**src/rtl/button_press_classifier.sv**
```systemverilog
// Turns a debounced button level into discrete short / double / long press pulses.
// Valid/ready: none; btn_in is sampled every cycle and every output is a registered level or one-cycle pulse.
module button_press_classifier #(
  parameter int LONG_CYCLES       = 50_000_000,
  parameter int DOUBLE_GAP_CYCLES = 25_000_000,
  parameter int CNT_W             = 26
) (
  input  logic       clk,
  input  logic       rst,
  input  logic       btn_in,
  output logic       pressed,
  output logic       short_press,
  output logic       double_press,
  output logic       long_press,
  output logic       held,
  output logic [2:0] state_dbg
);

  typedef enum logic [2:0] {
    IDLE      = 3'd0,
    PRESS1    = 3'd1,
    GAP       = 3'd2,
    PRESS2    = 3'd3,
    LONG_HOLD = 3'd4
  } state_t;

  localparam int MAX_CYC = (LONG_CYCLES > DOUBLE_GAP_CYCLES) ? LONG_CYCLES : DOUBLE_GAP_CYCLES;
  localparam logic [CNT_W-1:0] CNT_ONE   = CNT_W'(1);
  localparam logic [CNT_W-1:0] CNT_MAX   = CNT_W'(MAX_CYC);
  localparam logic [CNT_W-1:0] LONG_LAST = CNT_W'(LONG_CYCLES - 1);
  localparam logic [CNT_W-1:0] GAP_LAST  = CNT_W'(DOUBLE_GAP_CYCLES - 1);

  state_t           state;
  logic [CNT_W-1:0] cnt;
  logic [CNT_W-1:0] cnt_inc;
  logic             prev;
  logic             rise;

  // prev resets high so a button held through reset is ignored until re-pressed
  assign rise      = btn_in & ~prev;
  assign cnt_inc   = (cnt == CNT_MAX) ? cnt : cnt + CNT_ONE;
  assign state_dbg = state;

  always_ff @(posedge clk) begin
    if (rst) begin
      state        <= IDLE;
      cnt          <= '0;
      prev         <= 1'b1;
      pressed      <= 1'b0;
      short_press  <= 1'b0;
      double_press <= 1'b0;
      long_press   <= 1'b0;
      held         <= 1'b0;
    end else begin
      prev         <= btn_in;
      pressed      <= btn_in;
      short_press  <= 1'b0;
      double_press <= 1'b0;
      long_press   <= 1'b0;
      case (state)
        IDLE: begin
          if (rise) begin
            state <= PRESS1;
            cnt   <= CNT_ONE;
          end else begin
            cnt <= cnt_inc;
          end
        end
        PRESS1: begin
          if (!btn_in) begin
            state <= GAP;
            cnt   <= CNT_ONE;
          end else if (cnt >= LONG_LAST) begin
            long_press <= 1'b1;
            held       <= 1'b1;
            state      <= LONG_HOLD;
            cnt        <= '0;
          end else begin
            cnt <= cnt_inc;
          end
        end
        GAP: begin
          // a short press is only reported once the double-press window has closed
          if (btn_in) begin
            state <= PRESS2;
            cnt   <= CNT_ONE;
          end else if (cnt >= GAP_LAST) begin
            short_press <= 1'b1;
            state       <= IDLE;
            cnt         <= '0;
          end else begin
            cnt <= cnt_inc;
          end
        end
        PRESS2: begin
          if (!btn_in) begin
            double_press <= 1'b1;
            state        <= IDLE;
            cnt          <= '0;
          end else if (cnt >= LONG_LAST) begin
            // first press was short, second one turned long
            short_press <= 1'b1;
            long_press  <= 1'b1;
            held        <= 1'b1;
            state       <= LONG_HOLD;
            cnt         <= '0;
          end else begin
            cnt <= cnt_inc;
          end
        end
        LONG_HOLD: begin
          if (!btn_in) begin
            held  <= 1'b0;
            state <= IDLE;
            cnt   <= '0;
          end else begin
            cnt <= cnt_inc;
          end
        end
        default: begin
          held  <= 1'b0;
          state <= IDLE;
          cnt   <= '0;
        end
      endcase
    end
  end

endmodule

```
**config.mk**
```make
export PLATFORM = ihp-sg13g2
export DESIGN_NAME = button_press_classifier
export DESIGN_NICKNAME = d
export VERILOG_FILES = /design/src/rtl/button_press_classifier.sv
export SDC_FILE = /design/constraint.sdc
export NUM_CORES = 1
export LEC_CHECK = 0
export BUFFER_PORTS_ARGS = -buffer_cell sg13g2_buf_2
export CAP_MARGIN = 25
export CORE_MARGIN = 20
export CORE_UTILIZATION = 23
export CTS_CLUSTER_DIAMETER = 60
export DETAILED_ROUTE_END_ITERATION = 8
export PLACE_DENSITY = 0.44
export SYNTH_ARGS = -nofsm -noshare
export SYNTH_HDL_FRONTEND = slang
export SYNTH_SLANG_ARGS = --single-unit
```
**constraint.sdc**
```tcl
create_clock -name clk -period 2.4 [get_ports clk]
set_clock_uncertainty 0.2 [all_clocks]
set_input_delay 0.12 -clock clk [delete_from_list [all_inputs] [get_ports clk]]
set_output_delay 0.12 -clock clk [all_outputs]
set_load 0.005 [all_outputs]
```
## Word-level counts from Yosys, hierarchy flattened

Cells that the tools add are included.

- Word-level logic and storage cells: 60
- Bits in writable memories: 0
- Latch bits: 0
- Bits in read-only memories: 0
- Register bits after elaboration: 35
- Memories: 0
- Input bits: 3
- Output and inout port bits: 8

- Shift-type cells: 0
- Equality and inequality tests: 10
- Divide/modulo/power cells: 0
- $lt $le $gt $ge: 2
- Bitwise logic cells: 5
- Multiply operators: 0
- Add/subtract/negate cells: 1
- Muxes and demuxes: 27
- Reductions and logical operators: 7

Operators with widths:

| cell | number |
|---|---|
| $mux W26 | 8 |
| $pmux W26 S5 | 1 |
| $add A26 B1 Y26 const B | 1 |
| $eq A26 B26 Y1 const B | 1 |
| $ge A26 B25 Y1 const B | 1 |
| $ge A26 B26 Y1 const B | 1 |
| $mux W3 | 7 |
| $pmux W3 S5 | 1 |
| $mux W1 | 8 |
| $reduce_or A2 Y1 | 4 |
| $eq A3 B2 Y1 const B | 2 |
| $ne A2 B1 Y1 const B | 2 |
| $ne A2 B2 Y1 const B | 2 |
| $not A1 Y1 | 4 |
| $reduce_and A4 Y1 | 1 |
| $eq A3 B1 Y1 const B | 1 |
| $eq A3 B3 Y1 const B | 1 |
| $logic_not A3 Y1 | 1 |
| $ne A3 B3 Y1 const B | 1 |
| $pmux W1 S3 | 1 |
| $reduce_and A3 Y1 | 1 |
| $pmux W1 S2 | 1 |
| $and A1 B1 Y1 | 1 |

## Depth between registers and ports, before layout

Gate-level depths: netlist of run 1.

- Word-level depth: 5
- Gate-level depth with buffers: 9
- Gate-level depth less buffers: 6

## Least setup slack after synthesis of run 1

Ideal clock, no wire load.

- Kind: register to register
- From: register cnt[1]
- To: register cnt[25]
- Clock period less this slack: 1.590 ns
- Cell stages (with the launch flop): 8
- Data required time: 2.082 ns
- Library setup time: 0.118 ns
- Buffers on the path: 1
- Slack: 0.810 ns
- Data arrival time: 1.272 ns
- Path through: dfrbpq_1 -> and4_1 -> buf_8 -> nand3_1 -> nor4_2 -> nand4_1 -> xnor2_1 -> and3_1

- Longest elaborated chain between the ends: 5
- Elaborated cells between the ends (all ways): 13
- Classes of those cells: 1 x add/sub; 2 x order compare; 1 x eq/ne; 9 x mux

RTL lines:

| element | RTL line | source |
|---|---|---|
| start: declaration | 34 | `logic [CNT_W-1:0] cnt;` |
| start signal: assignment | 66 | `cnt <= cnt_inc;` |
| start signal: assignment | 79 | `cnt <= cnt_inc;` |
| start signal: assignment | 92 | `cnt <= cnt_inc;` |
| $add A26 B1 Y26 / $eq A26 B26 Y1 (equally long branches) | 41 | `assign cnt_inc = (cnt == CNT_MAX) ? cnt : cnt + CNT_ONE;` |
| $mux W26 | 41 |  |
| $mux W26 (on tied branches) | 73, 100, 87 |  |
| $mux W26 (on tied branches) | 96, 70, 84 |  |
| $pmux W26 S5 (*) | 60 | `case (state)` |

Mark *: on every way between the ends. The rest lies on a longest branch, timed or not.
A chain may end at the register's enable or synchronous reset.

## Worst setup path in the final report of run 1

- From: register cnt[19]
- To: register cnt[21]

Same word-level chain as after synthesis.

==> results of run 1 <==
-- cell usage in the layout, fill, tap and decap left out, drive strengths merged --
cell	instances
nor2b	4
buf	26
and2	6
a22oi	1
dlygate4sd3	2
xor2	12
nor3	8
a21o	4
dfrbpq	35
or3	2
and3	3
nand2	14
nand3b	2
or4	1
a221oi	1
and4	5
tiehi	35
nor4	6
a21oi	15
xnor2	10
nand2b	6
inv	12
nand3	12
or2	6
o21ai	6
nor2	30
nand4	4
-- what timing repair did --
| item | 4_1_cts | 5_1_grt |
|---|---|---|
| endpoints found under the hold margin | 10 | 0 |
| setup endpoints to repair | 0 | 0 |
| hold buffers | 2 | 0 |
-- power by group --
part	total (mW)	switching, mW	internal (mW)
sequential	0.805	0.00703	0.798
combinational	0.0567	0.0353	0.0213
clock	0.289	0.145	0.143
total	1.15	0.187	0.963
-- per-layer routing --
metal   up-vias  part of all wire [%]
Metal1      819                     -
Metal4        2                   1.4
Metal5        -                 0.018
Metal3       13                    49
Metal2      666                    49
-- tightest hold or removal path, cell delays in order (launching register included) --
cell,delay [ns]
dfrbpq_1,0.18
nand2_1,0.03
a21oi_1,0.05
-- flip-flops by register name (all words and copies together), names as in the netlist --
name,cells
cnt,26
double_press,1
pressed,1
held,1
long_press,1
prev,1
short_press,1
state_dbg,3
-- cell type report --
class,count,area [µm²],area share (%)
clock inverter,5,27.2,0.693
tie,35,254,6.47
sequential,35,1710,43.7
clock buffer,9,131,3.33
inverter,7,38.1,0.971
multi-input combinational,158,1590,40.4
timing repair buffer,19,174,4.44
-- final timing paths --
path              startpoint  endpoint  slack, ns
setup reg to reg     cnt[19]   cnt[21]       0.45
hold reg to reg         held      held       0.10
setup / recovery     cnt[19]   cnt[21]       0.45
hold / removal          held      held       0.10
-- cell usage after synthesis (5+ instances only) --
| master | number | area, µm² |
|---|---|---|
| o21ai_1 | 6 | 54.4 |
| nor4_1 | 5 | 54.4 |
| inv_1 | 7 | 38.1 |
| dfrbpq_1 | 35 | 1710 |
| nand2b_1 | 6 | 54.4 |
| nand2_1 | 14 | 102 |
| nor3_1 | 8 | 72.6 |
| xnor2_1 | 10 | 145 |
| or2_1 | 6 | 54.4 |
| and2_1 | 6 | 54.4 |
| nor2_1 | 29 | 210 |
| a21oi_1 | 15 | 136 |
| nand3_1 | 12 | 109 |
| xor2_1 | 12 | 174 |
| and4_1 | 5 | 72.6 |
-- cell families (layout without fill, tap and decap cells) --
family / count (synthesis) / after routing / synth area share, %
AO/OA/AOI/OAI: 27 / 27 / 7.78
AND/OR/NAND/NOR: 109 / 109 / 29.2
flip-flops: 35 / 35 / 50.1
buffers and inverters: 14 / 40 / 3.44
XOR/XNOR: 22 / 22 / 9.32
other: 1 / 35 / 0.212
==> qor.csv, run 1 <==
stage,metric,value,unit
grt,grt peak-use layer,Metal2,
pwr,P_leak,648,nW
synthesis,average instance area after synthesis,16.5,µm²
pwr,Cell Pwr Density,293,nW/µm²
timing,maximum achievable frequency,0.514,GHz
floorplan,full die area,26300,µm²
setup_path,"delay-heaviest family, CP",compound AO/OA/AOI/OAI gates,
drt,DRT iter0 DRCs,74,
setup_path,WS Path Type,flop to flop,
synthesis,"Primary FF master, synth",dfrbpq_1,
cts,cts bufs inserted,9,
synthesis,Synth Instances,208,
timing,count of final setup violators,0,
worst_hold_path,HP Class,flop to flop,
cts,CTS Root Cell,buf_4,
cts,H-tree level count,3,
floorplan,floorplan core area,14200,µm²
timing,slew margin rel.,85.8,%
timing,Worst Slack Setup Final,0.453,ns
grt,GRT overflow,0,
grt,initial antenna violation count,0,
placement,placed inst area,3730,µm²
synthesis,sequential fraction of the synthesis area,50.1,%
layout,Nets,268,
synthesis,Synth Cell Area,3430,µm²
layout,post-route cell area,3920,µm²
cts,setup bufs post-CTS,0,
placement,dpl ws,0.427,ns
floorplan,io pins,11,
drt,WL Metal4,76,µm
setup_path,WP depth,7,
run_status,status,"complete, no violations",
setup_path,cell mode on critical path,o21ai_1,
cts,CTS Buffer Depth,2,
drt,Via-to-Cell Ratio,5.60,
drt,Metal2 WL,2700,µm
worst_hold_path,worst hold stages,2,
grt,largest net degree at the start of global routing,9,
timing,Setup TNS,0,ns
placement,RD Place Congestion,0.461,
pwr,Peak VDD IR,0.00262,V
drt,WL/cell,20.4,µm
grt,first-pass GRT wire length,9010,µm
drt,final WL,5470,µm
placement,Inst Count DP,252,
grt,Metal2 usage in global routing,7.03,%
cts,Clock transition at path regs,0.04,ns
setup_path,R2R cell count,7,
cts,Clock Latency Late Sink,0.23,ns
setup_path,CP bufs+invs,1,
setup_path,crit end category,flop,
pwr,"Power, Total",1.15,mW
floorplan,Die Span Y,162,µm
drt,DRC,0,
setup_path,CP Max Fanout,7,
layout,fin cells,268,
grt,Metal4 GRT Util,0,%
cts,Resized Gates After CTS,0,
drt,via count,1500,
setup_path,CP max stage delay,0.32,ns
layout,Final Util,27.6,%
timing,final slew viol count,0,
timing,final hold violations,0,
setup_path,critical path arrival,1.86,ns
drt,TritonRoute pass-1 iters,6,
timing,period utilisation layout,81.1,%
layout,fraction of layout instances using a drive strength above 1,7.84,%
floorplan,Well Taps,0,
grt,number of global-route vias before repair,1581,
setup_path,Crit-path slowest cell,o21ai_1,
cts,TritonCTS clock tree,built,
timing,Hold WS,0.102,ns
floorplan,starting density of the core,24.1,%
setup_path,Startpoint Class,flop,
synthesis,"FF+latch count, synth",35,
timing,min Tclk post-route,1.95,ns
floorplan,placement row count,31,
cts,Sink Count,35,
timing,max-fanout violation count,0,
synthesis,synth unique cells,31,
placement,DPL Wire Length,4090,µm
setup_path,worst-path cell chain,and4_1 -> nand4_1 -> a21oi_1 -> o21ai_1 -> o21ai_1 -> buf_1 -> nor2_1,
synthesis,Ys Warns,1,
drt,WL Metal3,2690,µm
drt,Routed Antenna Nets,0,
floorplan,Die Width,162,µm
grt,Metal3 usage,5.42,%
timing,RSZ-0062 raised after global routing,no,
grt,total track usage,3.07,%
timing,worst slew pin tran,0.356,ns
placement,port buffer count,10,
layout,Area Overhead vs Synth,14.6,%
layout,# fillers,997,
run,# Max-Cap Violations,0,
setup_path,worst path required time,2.31,ns
layout,antenna cell count,0,
(Power assumes the default switching activity.)
==> run 2: changes to the inputs <==
- clock period: 2.4 -> 1.9 ns (I/O delays scaled with it)
==> qor.csv, run 2 (synthesis gave the netlist of run 1 again) <==
stage,metric,value,unit
setup_path,Crit-path slowest cell,and4_1,
timing,Worst Slack Setup Final,0.180,ns
run_status,status,"complete, no violations",
setup_path,critical path arrival,1.63,ns
floorplan,Die Span Y,162,µm
layout,Nets,278,
cts,Sink Count,35,
setup_path,worst-path cell chain,and4_1 -> nand4_1 -> buf_2 -> a21oi_1 -> o21ai_1 -> o21ai_1 -> buf_1 -> buf_2 -> nor3_1,
timing,final slew viol count,0,
drt,WL/cell,19.8,µm
setup_path,WS Path Type,flop to flop,
grt,number of global-route vias before repair,1607,
worst_hold_path,worst hold stages,2,
grt,GRT overflow,0,
floorplan,starting density of the core,24.1,%
drt,final WL,5500,µm
setup_path,CP max stage delay,0.25,ns
cts,CTS Root Cell,buf_4,
timing,Setup TNS,0,ns
setup_path,RR Endpoint,cnt[8],
setup_path,CP bufs+invs,3,
timing,RSZ-0062 raised after global routing,no,
timing,slew margin rel.,85.6,%
grt,first-pass GRT wire length,9410,µm
floorplan,full die area,26300,µm²
drt,Via-to-Cell Ratio,5.41,
layout,# fillers,978,
cts,cts bufs inserted,9,
drt,DRT iter0 DRCs,71,
drt,DRC,0,
layout,Reg with most FFs,cnt,
pwr,sequential fraction of design power,69.8,%
floorplan,Die Width,162,µm
floorplan,floorplan core area,14200,µm²
layout,multi-input logic area,1590,µm²
timing,min Tclk post-route,1.72,ns
layout,most frequent cells in the layout,"dfrbpq_1, tiehi, nor2_1",
timing,period utilisation layout,90.5,%
pwr,P_leak,648,nW
grt,initial antenna violation count,0,
timing,final hold violations,0,
timing,worst slew pin tran,0.361,ns
grt,largest net degree at the start of global routing,9,
drt,via count,1505,
worst_hold_path,HP Class,flop to flop,
pwr,combinational share of power,5.4,%
setup_path,Startpoint Class,flop,
placement,dpl ws,0.0212,ns
grt,total track usage,3.18,%
timing,count of final setup violators,0,
placement,DPL Wire Length,4140,µm
pwr,Switch Pwr,0.233,mW
setup_path,RR Startpoint,cnt[19],
cts,Clock Latency Late Sink,0.23,ns
floorplan,Well Taps,0,
cts,Clock transition at path regs,0.04,ns
pwr,switching part of the total,16.0,%
worst_hold_path,hold path startpoint,held,
pwr,clock share of power,24.8,%
worst_hold_path,Hold EP,held,
layout,Final Util,28.1,%
setup_path,R2R cell count,9,
placement,port buffer count,10,
timing,max-fanout violation count,0,
layout,antenna cell count,0,
layout,fraction of layout instances using a drive strength above 1,8.63,%
drt,TritonRoute pass-1 iters,4,
cts,CTS Buffer Depth,2,
layout,max reg flops,26,
floorplan,placement row count,31,
setup_path,crit end category,flop,
pwr,Peak VDD IR,0.00294,V
pwr,Cell Pwr Density,363,nW/µm²
layout,Area Overhead vs Synth,16.8,%
setup_path,worst path required time,1.81,ns
pwr,Int Pwr,1.22,mW
floorplan,io pins,11,
placement,RD Place Congestion,0.461,
setup_path,"delay-heaviest family, CP",simple AND/OR/NAND/NOR gates,
cts,H-tree level count,3,
setup_path,CP Max Fanout,7,
layout,Reg area,1710,µm²
run,# Max-Cap Violations,0,
timing,maximum achievable frequency,0.581,GHz
cts,Resized Gates After CTS,0,
drt,Routed Antenna Nets,0,
setup_path,flop2flop setup slack,0.18,ns
cts,TritonCTS clock tree,built,
==> run 2: changes by cell type in the layout (fill, tap and decap cells not counted) <==
cell | before | now
buf_1 | 7 | 14
buf_2 | 10 | 13
==> run 2: worst max path at each step <==
stage                       start       to  slack (ns)  depth (start not counted)
final                     cnt[19]   cnt[8]        0.18                          9
after global routing      cnt[19]   cnt[8]        0.03                          9
after CTS                 cnt[19]  cnt[20]        0.01                          7
after detailed placement  cnt[19]  cnt[20]        0.02                          7
after global placement    cnt[19]  cnt[17]        0.08                          7
after floorplan            cnt[1]  cnt[25]        0.31                          7
==> run 2: worst reg2reg max path, stage delays in order, from the launching register on <==
cell and delay [ns]:
dfrbpq_1 0.22, and4_1 0.25, nand4_1 0.12, buf_2 0.11, a21oi_1 0.13, o21ai_1 0.12, o21ai_1 0.16, buf_1 0.12
buf_2 0.12, nor3_1 0.06
==> run 2: per-layer routing <==
metal   GRT usage, %  wire length [µm]  vias to the layer above
Metal5             0                 0                        -
Metal4             0                42                        0
Metal3          5.58              2660                       12
Metal2          7.33              2790                      651
Metal1             -                 -                      842
==> run 2: area by class of cell <==
| class | count | area share, % |
|---|---|---|
| tie cells | 35 | 6.35 |
| multi-input cells | 158 | 39.6 |
| flip-flops and latches | 35 | 42.8 |
| clock buffers | 9 | 3.26 |
| repair buffers | 29 | 6.30 |
| clock inverters | 5 | 0.680 |
| inverters | 7 | 0.952 |
==> run 2: repair_timing <==
item                       in CTS  in global routing
hold buffers                    2                  0
setup buffers                   0                  3
setup endpoints to repair       0                 24
hold endpoints to repair       10                  0
==> run 2: per-stage QoR <==
stage                     std cells  cell area, µm²  power [mW]  hold WS (ns)
after CTS                       275            3980        1.47         0.114
after global routing            278            4000        1.51         0.128
after detailed placement        259            3790        1.10        0.0673
after global placement          259            3790        1.10        0.0701
after floorplan                 242            3670        1.08       0.00383
final                           278            4000        1.45         0.109
==> run 2: power by group through the flow <==
stage | Sequential (mW) | Clock [mW] | Combinational, mW
detailed placement | 1.03 | 0 | 0.0744
floorplan | 1.03 | 0 | 0.0496
global placement | 1.03 | 0 | 0.0752
global route | 1.01 | 0.408 | 0.0914
finish | 1.02 | 0.360 | 0.0787
CTS | 1.01 | 0.382 | 0.0771
==> run 3: changes to the inputs <==
--- a/config.mk
+++ b/config.mk
@@ -13,4 +13,5 @@
 export DETAILED_ROUTE_END_ITERATION = 8
 export PLACE_DENSITY = 0.44
+export RECOVER_POWER = 50
 export SYNTH_ARGS = -nofsm -noshare
 export SYNTH_HDL_FRONTEND = slang
==> constraint.sdc (replaced) <==
create_clock -name clk -period 1.9 [get_ports clk]
set_clock_uncertainty 0.2 [all_clocks]
set_input_delay 0.19 -clock clk [delete_from_list [all_inputs] [get_ports clk]]
set_output_delay 0.19 -clock clk [all_outputs]
set_load 0.005 [all_outputs]
==> qor.csv, run 3 (synthesis gave the netlist of run 1 again) <==
stage,metric,value,unit
floorplan,full die area,26300,µm²
timing,RSZ-0062 raised after global routing,no,
pwr,P_leak,648,nW
pwr,"Power, Total",1.45,mW
drt,WL/cell,19.7,µm
drt,DRT iter0 DRCs,75,
cts,CTS Root Cell,buf_4,
timing,min Tclk post-route,1.72,ns
setup_path,Crit-path slowest cell,and4_1,
timing,worst slew pin tran,0.361,ns
timing,count of final setup violators,0,
timing,period utilisation layout,90.7,%
setup_path,WP depth,9,
drt,WL Metal3,2640,µm
worst_hold_path,worst hold stages,2,
cts,cts bufs inserted,9,
timing,final slew viol count,0,
layout,fin cells,277,
grt,total track usage,3.18,%
drt,WL Metal4,48,µm
timing,Worst Slack Setup Final,0.177,ns
worst_hold_path,hold path startpoint,btn_in,
layout,Reg with most FFs,cnt,
floorplan,Die Span Y,162,µm
setup_path,CP Max Fanout,7,
floorplan,Die Width,162,µm
layout,Area Overhead vs Synth,15.8,%
grt,number of global-route vias before repair,1607,
layout,fraction of layout instances using a drive strength above 1,5.05,%
layout,antenna cell count,0,
run,# Max-Cap Violations,0,
floorplan,io pins,11,
placement,RD Place Congestion,0.461,
timing,Setup TNS,0,ns
timing,slew margin rel.,85.6,%
setup_path,worst path required time,1.81,ns
worst_hold_path,HP Class,input pin to flop,
drt,Metal2 WL,2770,µm
worst_hold_path,Hold EP,prev,
pwr,Peak VDD IR,0.00294,V
setup_path,crit end category,flop,
timing,final hold violations,0,
floorplan,Well Taps,0,
run_status,status,"complete, no violations",
placement,DPL Wire Length,4140,µm
drt,final WL,5470,µm
timing,maximum achievable frequency,0.581,GHz
grt,initial antenna violation count,0,
floorplan,placement row count,31,
cts,CTS Buffer Depth,2,
setup_path,worst-path cell chain,and4_1 -> nand4_1 -> buf_1 -> a21oi_1 -> o21ai_1 -> o21ai_1 -> buf_1 -> buf_2 -> nor3_1,
placement,port buffer count,10,
layout,max reg flops,26,
setup_path,"delay-heaviest family, CP",compound AO/OA/AOI/OAI gates,
layout,Final Util,27.9,%
cts,H-tree level count,3,
cts,Sink Count,35,
cts,TritonCTS clock tree,built,
setup_path,RR Startpoint,cnt[19],
drt,Via-to-Cell Ratio,5.42,
layout,Nets,277,
cts,Clock transition at path regs,0.04,ns
setup_path,critical path arrival,1.63,ns
grt,first-pass GRT wire length,9410,µm
placement,dpl ws,0.0212,ns
drt,TritonRoute pass-1 iters,4,
placement,Inst Count DP,259,
cts,Clock Latency Late Sink,0.23,ns
setup_path,WS Path Type,flop to flop,
setup_path,flop2flop setup slack,0.18,ns
grt,largest net degree at the start of global routing,9,
drt,DRC,0,
cts,Resized Gates After CTS,0,
layout,most frequent cells in the layout,"dfrbpq_1, tiehi, nor2_1",
floorplan,floorplan core area,14200,µm²
timing,max-fanout violation count,0,
setup_path,R2R cell count,9,
setup_path,RR Endpoint,cnt[8],
pwr,Cell Pwr Density,366,nW/µm²
floorplan,starting density of the core,24.1,%
drt,Routed Antenna Nets,0,
drt,via count,1501,
setup_path,CP bufs+invs,3,
setup_path,CP max stage delay,0.25,ns
grt,GRT overflow,0,
setup_path,Startpoint Class,flop,
run 3: cell count changes in the layout (fill, tap and decap cells not counted):
cell           previous run  this run
buf_2                    13         3
dlygate4sd3_1             2         1
buf_1                    14        24
run 3: how the worst max path moves through the flow:
stage | endpoint | slack [ns] | start
2_1_floorplan | cnt[25] | 0.31 | cnt[1]
3_3_place_gp | cnt[17] | 0.08 | cnt[19]
3_5_place_dp | cnt[20] | 0.02 | cnt[19]
4_1_cts | cnt[20] | 0.01 | cnt[19]
5_1_grt | cnt[8] | 0.02 | cnt[19]
6_report | cnt[8] | 0.18 | cnt[19]
run 3: cell type report:
| cell class | count | area [µm²] |
|---|---|---|
| fill | 985 | 10300 |
| sequential | 35 | 1710 |
| multi-input combinational | 158 | 1590 |
| tie | 35 | 254 |
| timing repair buffer | 28 | 218 |
| clock buffer | 9 | 131 |
| inverter | 7 | 38.1 |
| clock inverter | 5 | 27.2 |
run 3: layer usage:
metal	global-route usage, %	vias to the layer above	part of all wire (%)
Metal5	0	-	0
Metal2	7.33	647	51
Metal1	-	840	-
Metal4	0	0	0.88
Metal3	5.58	14	48
run 3: what timing repair did:
item                                   in CTS  in global routing
setup buffers                               0                  3
hold buffers                                1                  0
endpoints found under the hold margin       4                  0
setup endpoints to repair                   0                 24
run 3: report_power, final:
| group | switching, mW | internal [mW] | total [mW] |
|---|---|---|---|
| combinational | 0.0473 | 0.0288 | 0.0762 |
| clock | 0.178 | 0.181 | 0.360 |
| sequential | 0.00714 | 1.01 | 1.01 |
run 3: metrics by stage:
| stage | cell area, µm² | hold slack (ns) |
|---|---|---|
| after floorplan | 3670 | 0.0817 |
| after global placement | 3790 | 0.0962 |
| after detailed placement | 3790 | 0.103 |
| after CTS | 3960 | 0.00195 |
| after global routing | 3970 | 0.0108 |
| final | 3970 | 0.0188 |
